<file path="src/rtl/regfile_2r1w.sv">
// regfile_2r1w: 2-read/1-write register file with a hardware clear sequencer.
// Define REGFILE_BYPASS_EN for write-first reads; the default build is read-first.
module regfile_2r1w #(
    parameter int WIDTH  = 8,
    parameter int DEPTH  = 4,
    parameter int ADDR_W = $clog2(DEPTH)
) (
    input  logic              clk,
    input  logic              rst_n,
    input  logic              i_wr_en,
    input  logic [ADDR_W-1:0] i_wr_addr,
    input  logic [WIDTH-1:0]  i_wr_data,
    input  logic              i_rd_en_a,
    input  logic [ADDR_W-1:0] i_rd_addr_a,
    output logic [WIDTH-1:0]  o_rd_data_a,
    output logic              o_rd_valid_a,
    input  logic              i_rd_en_b,
    input  logic [ADDR_W-1:0] i_rd_addr_b,
    output logic [WIDTH-1:0]  o_rd_data_b,
    output logic              o_rd_valid_b,
    input  logic              i_clr,
    output logic              o_busy
);

    typedef enum logic {
        S_IDLE,
        S_CLEAR
    } state_t;

    state_t            r_state;
    state_t            w_state_nxt;
    logic [ADDR_W-1:0] r_idx;
    logic [ADDR_W-1:0] w_idx_nxt;
    logic [WIDTH-1:0]  r_mem [DEPTH];

    logic [WIDTH-1:0]  r_data_a;
    logic [WIDTH-1:0]  r_data_b;
    logic              r_valid_a;
    logic              r_valid_b;

    logic              w_idle;
    logic              w_wr_ok;
    logic              w_wr_in;
    logic              w_rd_ok_a;
    logic              w_rd_ok_b;
    logic              w_byp_a;
    logic              w_byp_b;
    logic [WIDTH-1:0]  w_mem_a;
    logic [WIDTH-1:0]  w_mem_b;
    logic [WIDTH-1:0]  w_rdata_a;
    logic [WIDTH-1:0]  w_rdata_b;

    assign w_idle    = (r_state == S_IDLE);
    // clr takes priority over a same-cycle write
    assign w_wr_ok   = w_idle && i_wr_en && !i_clr;
    assign w_wr_in   = {1'b0, i_wr_addr} < (ADDR_W+1)'(DEPTH);
    assign w_rd_ok_a = w_idle && i_rd_en_a;
    assign w_rd_ok_b = w_idle && i_rd_en_b;

`ifdef REGFILE_BYPASS_EN
    assign w_byp_a = w_wr_ok && w_wr_in && (i_wr_addr == i_rd_addr_a);
    assign w_byp_b = w_wr_ok && w_wr_in && (i_wr_addr == i_rd_addr_b);
`else
    assign w_byp_a = 1'b0;
    assign w_byp_b = 1'b0;
`endif

    // Out-of-range addresses match no entry and read back as zero
    always_comb begin
        w_mem_a = '0;
        w_mem_b = '0;
        for (int i = 0; i < DEPTH; i++) begin
            if (i_rd_addr_a == ADDR_W'(i)) w_mem_a = r_mem[i];
            if (i_rd_addr_b == ADDR_W'(i)) w_mem_b = r_mem[i];
        end
    end

    assign w_rdata_a = w_byp_a ? i_wr_data : w_mem_a;
    assign w_rdata_b = w_byp_b ? i_wr_data : w_mem_b;

    always_comb begin
        w_state_nxt = r_state;
        w_idx_nxt   = r_idx;
        unique case (r_state)
            S_IDLE: begin
                if (i_clr) begin
                    w_state_nxt = S_CLEAR;
                    w_idx_nxt   = '0;
                end
            end
            S_CLEAR: begin
                w_idx_nxt = r_idx + ADDR_W'(1);
                if (r_idx == ADDR_W'(DEPTH - 1)) begin
                    w_state_nxt = S_IDLE;
                    w_idx_nxt   = '0;
                end
            end
        endcase
    end

    always_ff @(posedge clk or negedge rst_n) begin
        if (!rst_n) begin
            r_state <= S_IDLE;
            r_idx   <= '0;
        end else begin
            r_state <= w_state_nxt;
            r_idx   <= w_idx_nxt;
        end
    end

    always_ff @(posedge clk or negedge rst_n) begin
        if (!rst_n) begin
            for (int i = 0; i < DEPTH; i++) r_mem[i] <= '0;
        end else begin
            for (int i = 0; i < DEPTH; i++) begin
                if (!w_idle && r_idx == ADDR_W'(i))
                    r_mem[i] <= '0;
                else if (w_wr_ok && i_wr_addr == ADDR_W'(i))
                    r_mem[i] <= i_wr_data;
            end
        end
    end

    always_ff @(posedge clk or negedge rst_n) begin
        if (!rst_n) begin
            r_data_a  <= '0;
            r_data_b  <= '0;
            r_valid_a <= 1'b0;
            r_valid_b <= 1'b0;
        end else begin
            r_valid_a <= w_rd_ok_a;
            r_valid_b <= w_rd_ok_b;
            if (w_rd_ok_a) r_data_a <= w_rdata_a;
            if (w_rd_ok_b) r_data_b <= w_rdata_b;
        end
    end

    assign o_rd_data_a  = r_data_a;
    assign o_rd_valid_a = r_valid_a;
    assign o_rd_data_b  = r_data_b;
    assign o_rd_valid_b = r_valid_b;
    assign o_busy       = !w_idle;

endmodule

</file>
<file path="config.mk">
export PLATFORM = asap7
export DESIGN_NAME = regfile_2r1w
export DESIGN_NICKNAME = d
export VERILOG_FILES = /design/src/rtl/regfile_2r1w.sv
export SDC_FILE = /design/constraint.sdc
export NUM_CORES = 1
export LEC_CHECK = 0
export ABC_AREA = 1
export BUFFER_PORTS_ARGS = -buffer_cell BUFx2_ASAP7_75t_R
export CORE_MARGIN = 0.5
export CORE_UTILIZATION = 53
export CORNER = BC
export CTS_CLUSTER_SIZE = 20
export DETAILED_ROUTE_END_ITERATION = 10
export HOLD_SLACK_MARGIN = 10.0
export PLACE_DENSITY = 0.85
export SLEW_MARGIN = 0
export SYNTH_ARGS = -nofsm -noshare
export SYNTH_HDL_FRONTEND = slang
export SYNTH_SLANG_ARGS = --single-unit
</file>
<file path="constraint.sdc">
# times in ps, capacitances in fF
create_clock -name clk -period 140 [get_ports clk]
set_input_delay 28 -clock clk [delete_from_list [all_inputs] [get_ports clk]]
set_output_delay 28 -clock clk [all_outputs]
set_load 2 [all_outputs]
</file>
==> results of run 1 <==
## state kept, by name, summed over array words and instances (netlist names)
register,flops
r_idx,2
o_rd_valid_b,1
o_rd_data_a,8
r_state,1
o_rd_data_b,8
r_mem,32
o_rd_valid_a,1
## critical path, cell delays in order (launching register included)
cell and delay, ps:
DFFASRHQNx1 51, BUFx6f 20, INVx4 6, BUFx6f 12
## Yosys cell counts
master / instances
AOI21x1: 16
DFFASRHQNx1: 53
NAND3x2: 1
BUFx3: 5
TIEHIx1: 1
NOR2x1: 44
BUFx2: 2
OAI21x1: 36
BUFx6f: 1
NOR3x1: 39
AND2x2: 2
NOR2x2: 4
AO21x1: 2
NAND2x1: 49
INVx2: 1
INVx1: 27
OA21x2: 17
## final cells by class
| cell class | instances | area share |
|---|---|---|
| clock buffers | 6 | 0.008909 |
| multi-input cells | 213 | 0.4007 |
| well taps | 68 | 0.03275 |
| repair buffers | 113 | 0.1637 |
| tie cells | 53 | 0.03829 |
| clock inverters | 2 | 0.002649 |
| flip-flops and latches | 53 | 0.3318 |
| inverters | 28 | 0.02119 |
## routing by layer
layer  GRT usage  routed length [um]  vias up  part of all wire
M1             -                   -     1256                 -
M2        0.2222                 316     1832              0.35
M3        0.2218                 498      161              0.56
M4       0.02176                  60       32             0.067
M5       0.02529                  20        0             0.022
M6             0                   0        0                 0
M7             0                   0        -                 0
## kinds of logic after synthesis
kind of cell,share of synthesized area
simple gates,0.3392
flops,0.4414
other cells,0.0009609
compound gates,0.1752
buf+inv,0.04324
## through the flow
stage	total power, mW	setup WS, ps	cells	area (sq um)	utilization
after floorplan	1.590	-3.645	352	47.79	-
after global placement	1.825	-15.17	466	53.33	0.6329
after detailed placement	1.844	-18.05	466	53.33	0.6329
after CTS	2.429	-21.86	513	58.15	0.6900
after global routing	2.679	-29.24	536	60.55	0.7185
final	2.600	-22.70	536	60.55	0.7185
## power groups by stage
stage / Sequential, mW / Clock (mW) / Combinational [mW]
6_report: 0.839 / 0.276 / 1.48
5_1_grt: 0.848 / 0.289 / 1.54
4_1_cts: 0.840 / 0.280 / 1.31
3_5_place_dp: 0.854 / 0 / 0.990
3_3_place_gp: 0.850 / 0 / 0.975
2_1_floorplan: 0.836 / 0 / 0.755
## what timing repair did
item,CTS,global route
setup buffers,24,17
gates resized for setup,28,8
cloned,0,3
endpoints found under the hold margin,90,3
endpoints found under the setup margin,66,68
hold buffers,16,3
pin swaps,12,8
## final timing paths
check	startpoint	end
setup / recovery	r_state	o_busy
hold / removal	rst_n	r_idx[0]
setup reg to reg	r_state	r_mem[4]
hold reg to reg	r_mem[9]	r_mem[9]
max in group asynchronous	rst_n	o_rd_data_b[5]
min in group clk	i_wr_data[2]	r_mem[2]
==> results by group, run 1 <==
Power and ir drop
  – Clock power share: 0.106
  – Logic pwr share: 0.571
  – Total leakage power: 29.20 nW
  – Switching part of the total: 0.3999
  – Worst-case vdd ir drop: 11.54 mV
  – Sequential cell fraction of total power: 0.323
  – Switching Power: 1.039 mW
  – Power Internal: 1.560 mW
  – Cell Pwr Density: around 43,000 nW/um^2

Routing
  – Drt total wl: 896 um
  – DR vias/cell: between 6 and 7
  – DR vias: about 3,300
  – Detailed Routing Iterations Pass 1: 4
  – Remaining DRCs: 0
  – Starting DRC count in detailed routing: 38
  – Final ANT Viol Nets: 0
  – DR WL/cell: about 1.7 um

STA
  – Hold_ws: between 10 and 15 ps
  – Max Slew Vio Count: 0
  – Final worst slack: -22.70 ps
  – Post-route minimum period: 162.7 ps
  – RSZ-0062 raised after global routing: true
  – Least-Margin Pin Slew: 91.66 ps
  – Setup TNS Final: -608.8 ps
  – Final worst-path cycle share: 1.162
  – Worst Skew: 4.385 ps
  – Fin. Hold Viols: 0
  – Final setup vio count: 47
  – Slew HR: 0.7136
  – Max Fclk: 6146 MHz

Synth
  – Ys Warns: 1
  – FF+latch count, synth: 53
  – Synth area leader: DFFASRHQNx1
  – Syn Inst Count: 300
  – Syn avg cell area: 0.1517 sq um
  – Yosys cell types: 17
  – Mapped Area: 45.52 sq um
  – Share of the synthesized area in the top cell type: 0.4414
  – Share of the yosys chip area belonging to registers: 0.4414
  – Synth area leaders: DFFASRHQNx1, NOR3x1, NAND2x1, OAI21x1, NOR2x1

Clock network
  – CTS Buf Count: 5
  – H-tree levels: 2
  – Skew-Pair Late Insertion Delay: 43 ps
  – Clock sink count: 53
  – TritonCTS clock tree: built
  – Register clock-pin slew on the reported worst setup and hold paths: around 35 ps
  – Clock buffer depth: 2
  – Clock Tree Root: BUFx2

Setup path
  – R2R cell count: 7
  – Crit path DAT: 135 ps
  – Max Fanout on Critical Path: 4
  – R2R Setup Slk: -23 ps
  – Critical path type: reg -> out
  – WP data required: 112 ps
  – CP Launch Type: flip-flop
  – Crit. End Element: output port

Die
  – Die height: 10.27 um
  – Top Ports: 39
  – Die footprint: around 110 sq um
  – CORE AREA: around 84 sq um
  – Die width: 10.27 um
  – Site Rows: 34
  – Initial Util: 0.5401

Worst hold path
  – Hold Crit Class: in -> async

Final layout
  – Share of post-route cells with drive strength above 1: 0.3291
  – Fillers: 398
  – Commonest non-fill, non-tap cells in the layout: BUFx3, DFFASRHQNx1, TIEHIx1
  – Footprint of the multi-input gates: 24.26 sq um
  – Ant diodes: 0
  – Nets: between 400 and 500
  – FF/Latch Area: ~20 sq um
  – Commonest non-fill, non-tap cell in the layout: BUFx3
  – Area Overhead vs Synth: 33.02%

Status
  – Outcome: complete, but fails checks
  – Failing checks: negative setup slack

GRT
  – First-pass GRT wire length: 1.396 mm
  – Vias in the first global route: 3,017
  – Largest net degree at the start of global routing: 54
  – Congestion Overflow GR: 0
  – Overall Global Routing Usage: 0.1011

Placed design
  – GPL Wtd Cong: 0.5829
  – DP HPWL: 637.5 um
  – Port Buf Inserts: 38

Job
  – Max Cap Violations: 0
(Power assumes the default switching activity.)
==> run 2, diff against run 1 <==
- CORE_UTILIZATION: 53 -> 59
- PLACE_DENSITY: 0.85 -> 0.89
- clock period: 140 -> 155 ps (I/O delays scaled with it)
==> results by group, run 2 (synthesis results as in run 1) <==
STA
  – Final setup vio count: 49
  – Max Fclk: 5833 MHz
  – RSZ-0062 raised after global routing: true
  – Worst Skew: about 5.7 ps
  – Final worst slack: -16.44 ps
  – Fin. Hold Viols: 0
  – Least-Margin Pin Slew: approximately 97 ps
  – Slew HR: 0.6956
  – Max Slew Vio Count: 0
  – Post-route minimum period: ~170 ps
  – Final worst-path cycle share: 1.106

Setup path
  – WP data required: around 180 ps
  – FF-to-FF End: r_mem[4]
  – Crit path DAT: 201 ps
  – Worst Setup SP: r_state
  – RR Startpoint: r_state
  – Critical path type: reg -> reg
  – Crit. End Element: flip-flop
  – Max Fanout on Critical Path: 8
  – R2R Setup Slk: -16 ps
  – CP Launch Type: flip-flop
  – R2R cell count: 6

Final layout
  – Largest register FFs: 32
  – Biggest register: r_mem
  – Ant diodes: 0
  – Nets: 453
  – Post-route cell area: 57.53 sq um
  – Area Overhead vs Synth: 26.39%
  – Post-Route Utilization: 0.7659
  – Commonest non-fill, non-tap cells in the layout: BUFx2, DFFASRHQNx1, TIEHIx1
  – Share of post-route cells with drive strength above 1: 0.2949

Clock network
  – TritonCTS clock tree: built
  – Clock Tree Root: BUFx2
  – Clock buffer depth: 2
  – Clock sink count: 53
  – CTS Buf Count: 5
  – Skew-Pair Late Insertion Delay: 44 ps
  – Register clock-pin slew on the reported worst setup and hold paths: ~37 ps
  – H-tree levels: 2

Die
  – Die footprint: 95.71 sq um
  – Site Rows: 32
  – Die width: between 9 and 10 um
  – Initial Util: 0.6060
  – CORE AREA: 75.12 sq um
  – Top Ports: 39
  – Die height: a little under 10 um

Status
  – Failing checks: negative setup slack
  – Outcome: complete, but fails checks

Power and ir drop
  – Switching part of the total: 0.4280
  – Worst-case vdd ir drop: 9.071 mV
  – Power Internal: 1.206 mW
  – Total leakage power: 26.92 nW
  – Switching Power: 0.9023 mW
  – Sequential cell fraction of total power: 0.367
  – Clock power share: 0.124
  – Logic pwr share: 0.509
  – Cell Pwr Density: approximately 37,000 nW/um^2

Routing
  – Drt total wl: 850 um
  – Routed length on M4: 68 um
  – Remaining DRCs: 0
  – WL M2: 288 um
  – DR vias/cell: 6.277
  – Starting DRC count in detailed routing: 13
  – DR vias: about 3,100
  – Final ANT Viol Nets: 0
  – Detailed Routing Iterations Pass 1: 4
  – DR WL/cell: approximately 1.7 um
  – M3 wire len: around 470 um

Placed design
  – Port Buf Inserts: 38
  – Area after DPL: 53.57 sq um
  – GPL Wtd Cong: between 0.5 and 0.6
  – DP HPWL: 615.5 um

GRT
  – First-pass GRT wire length: 1.355 mm
  – Overall Global Routing Usage: 0.1104
  – Largest net degree at the start of global routing: 54
  – Vias in the first global route: 2,836
  – Congestion Overflow GR: 0

Job
  – Max Cap Violations: 0

Worst hold path
  – Hold Crit Class: in -> async
run 2: layer usage:
| layer | share of wire | track usage | up-vias |
|---|---|---|---|
| M4 | 0.080 | 0.02604 | 27 |
| M1 | - | - | 1189 |
| M3 | 0.56 | 0.2369 | 169 |
| M2 | 0.34 | 0.2522 | 1741 |
| M7 | 0 | 0 | - |
| M6 | 0 | 0 | 0 |
| M5 | 0.021 | 0.02139 | 0 |
run 2: timing repair:
action / in CTS / in global routing
endpoints found under the setup margin: 49 / 50
pin swaps: 2 / 3
gates cloned: 2 / 2
setup buffers: 1 / 7
hold buffers: 13 / 1
endpoints found under the hold margin: 90 / 1
resized for setup: 4 / 21
run 2: area by class of cell:
cell class	instances	area (sq um)
clock buffer	6	0.5395
clock inverter	2	0.2041
fill	368	17.58
inverter	28	1.341
multi-input combinational	214	24.52
sequential	53	20.09
tap	64	1.866
tie	53	2.318
timing repair buffer	78	6.648
run 2: power by group through the flow:
stage,clock (mW),combinational (mW),sequential [mW]
6_report,0.261,1.07,0.774
5_1_grt,0.277,1.11,0.781
4_1_cts,0.262,0.973,0.763
3_5_place_dp,0,0.916,0.783
3_3_place_gp,0,0.907,0.779
2_1_floorplan,0,0.682,0.755
run 2: through the flow:
stage / setup WS [ps] / setup TNS [ps] / hold WS, ps / total power [mW] / std cells
floorplan: 9.853 / 0 / 14.10 / 1.436 / 352
global placement: -8.338 / -254.7 / 41.44 / 1.686 / 464
detailed placement: -10.79 / -368.5 / 41.78 / 1.700 / 464
CTS: -12.28 / -281.6 / 11.52 / 1.998 / 488
global route: -20.16 / -809.8 / 11.71 / 2.173 / 498
finish: -16.44 / -636.6 / 12.37 / 2.108 / 498
run 2: how the worst max path moves through the flow:
stage | cells after the start | slack [ps] | end
2_1_floorplan | 4 | 10 | r_mem[0]
3_3_place_gp | 4 | -8 | r_mem[8]
3_5_place_dp | 4 | -11 | r_mem[11]
4_1_cts | 2 | -12 | o_busy
5_1_grt | 6 | -20 | r_mem[8]
6_report | 6 | -16 | r_mem[4]
run 2: worst max-delay path, stage by stage (launching register included):
cell         delay (ps)
DFFASRHQNx1          59
BUFx6f               21
NAND3x2              19
BUFx3                18
OAI21x1               8
BUFx6f               17
OAI21x1              10
==> run 3, diff against run 2 <==
- CORE_UTILIZATION: 59 -> 55
- CTS_BUF_LIST: default -> BUFx8_ASAP7_75t_R
- PLACE_DENSITY: 0.89 -> 0.87
- clock period: 155 -> 140 ps (I/O delays scaled with it)
==> results by group, run 3 (synthesis results as in run 1) <==
Die
  – Die footprint: 101.9 sq um
  – Top Ports: 39
  – Initial Util: 0.5665
  – Die height: 10.10 um
  – Die width: 10.10 um
  – Site Rows: 33
  – CORE AREA: ~80 sq um

Setup path
  – WP data required: 112 ps
  – RR Startpoint: r_state
  – FF-to-FF End: r_mem[29]
  – Crit path DAT: 129 ps
  – Max Fanout on Critical Path: 4
  – Worst setup endpoint: o_busy
  – Crit. End Element: output port
  – CP Launch Type: flip-flop
  – R2R Setup Slk: -15 ps
  – Critical path type: reg -> out
  – R2R cell count: 5
  – Worst Setup SP: r_state

Power and ir drop
  – Clock power share: 0.167
  – Sequential cell fraction of total power: 0.347
  – Switching part of the total: 0.4054
  – Worst-case vdd ir drop: between 10 and 15 mV
  – Logic pwr share: 0.486
  – Cell Pwr Density: 41,960 nW/um^2
  – Switching Power: approximately 0.99 mW
  – Power Internal: 1.451 mW
  – Total leakage power: 27.52 nW
  – Tot Pwr: around 2.4 mW

Routing
  – WL M2: 287 um
  – Final ANT Viol Nets: 0
  – Remaining DRCs: 0
  – M3 wire len: 448 um
  – DR vias/cell: 6.160
  – Starting DRC count in detailed routing: 48
  – DR vias: just over 3,000
  – Drt total wl: 823 um
  – Detailed Routing Iterations Pass 1: 4
  – DR WL/cell: about 1.6 um
  – Routed length on M4: approximately 65 um
  – DR top layer: M5

Final layout
  – Nets: 454
  – Biggest register: r_mem
  – Share of post-route cells with drive strength above 1: 0.2874
  – Layout Cells excl Fill: 501
  – Largest register FFs: 32
  – Commonest non-fill, non-tap cells in the layout: DFFASRHQNx1, TIEHIx1, BUFx2
  – Ant diodes: 0
  – Area Overhead vs Synth: 27.77%
  – Fillers: 391

Clock network
  – Skew-Pair Late Insertion Delay: 39 ps
  – Clock Tree Root: BUFx8
  – TritonCTS clock tree: built
  – Clock sink count: 53
  – Clock buffer depth: 2
  – Register clock-pin slew on the reported worst setup and hold paths: 16 ps
  – CTS Buf Count: 5
  – H-tree levels: 2

STA
  – RSZ-0062 raised after global routing: true
  – Least-Margin Pin Slew: 70.37 ps
  – Final worst-path cycle share: 1.118
  – Max Fclk: 6387 MHz
  – Slew HR: 0.7801
  – Post-route minimum period: 156.6 ps
  – Setup TNS Final: -412.7 ps
  – Fin. Hold Viols: 0
  – Max Slew Vio Count: 0
  – Worst Skew: between 2 and 3 ps
  – Final worst slack: -16.57 ps
  – Final setup vio count: 33

Placed design
  – GPL Wtd Cong: 0.5937
  – Post-Place Cells: 470
  – DP HPWL: 633 um
  – Placement Setup Slack: -17.87 ps
  – Port Buf Inserts: 38

GRT
  – Congestion Overflow GR: 0
  – Overall Global Routing Usage: 0.1051
  – Largest net degree at the start of global routing: 26
  – First-pass GRT wire length: roughly 1.3 mm
  – Vias in the first global route: approximately 2,900

Worst hold path
  – Hold Crit Class: in -> reg

Job
  – Max Cap Violations: 0

Status
  – Outcome: complete, but fails checks
  – Failing checks: negative setup slack
## run 3: final cells by class
| cell class | count | area, sq um | share of cell area |
|---|---|---|---|
| timing repair buffer | 81 | 7.130 | 0.1226 |
| tie | 53 | 2.318 | 0.03986 |
| clock inverter | 2 | 0.2041 | 0.003510 |
| sequential | 53 | 20.09 | 0.3454 |
| inverter | 28 | 1.298 | 0.02231 |
| multi-input combinational | 212 | 24.14 | 0.4151 |
| tap | 66 | 1.925 | 0.03309 |
| clock buffer | 6 | 1.050 | 0.01805 |
## run 3: critical path, cell delays in order, from the launching register on
cell,delay [ps]
DFFASRHQNx1,47
BUFx6f,20
INVx2,8
BUFx3,14
## run 3: routing by layer
layer | vias to the layer above | GRT usage
M1 | 1189 | -
M2 | 1688 | 0.2380
M3 | 173 | 0.2282
M4 | 36 | 0.02195
M5 | 0 | 0.02278
M6 | 0 | 0
M7 | - | 0
## run 3: repair_timing
item | CTS | global route
cloned | 1 | 2
setup buffers | 8 | 2
endpoints found under the setup margin | 42 | 45
pin swaps | 6 | 3
resized for setup | 8 | 12
hold buffers | 11 | 1
hold endpoints to repair | 50 | 1
## run 3: worst min path at each step
| stage | cells past startpoint | to | startpoint | slack [ps] |
|---|---|---|---|---|
| floorplan | 0 | o_rd_data_a[0] | rst_n | 11 |
| global placement | 1 | o_rd_data_a[6] | rst_n | 39 |
| detailed placement | 1 | o_rd_data_a[6] | rst_n | 40 |
| CTS | 2 | o_rd_data_a[6] | rst_n | 11 |
| global route | 3 | o_rd_valid_b | i_rd_en_b | 17 |
| finish | 3 | o_rd_valid_b | i_rd_en_b | 17 |
## run 3: stage by stage
step           utilization  hold slack [ps]  area [sq um]
6_report            0.7238            17.33         58.16
5_1_grt             0.7238            17.28         58.16
4_1_cts             0.7137            10.58         57.34
3_5_place_dp        0.6710            39.54         53.92
3_3_place_gp        0.6710            38.97         53.92
2_1_floorplan            -            11.10         47.79
## run 3: power by group through the flow
stage          combinational, mW  clock (mW)  sequential (mW)
3_3_place_gp                1.01           0            0.849
2_1_floorplan              0.755           0            0.836
5_1_grt                     1.24       0.424            0.853
4_1_cts                     1.13       0.409            0.841
6_report                    1.19       0.407            0.846
3_5_place_dp                1.02           0            0.854
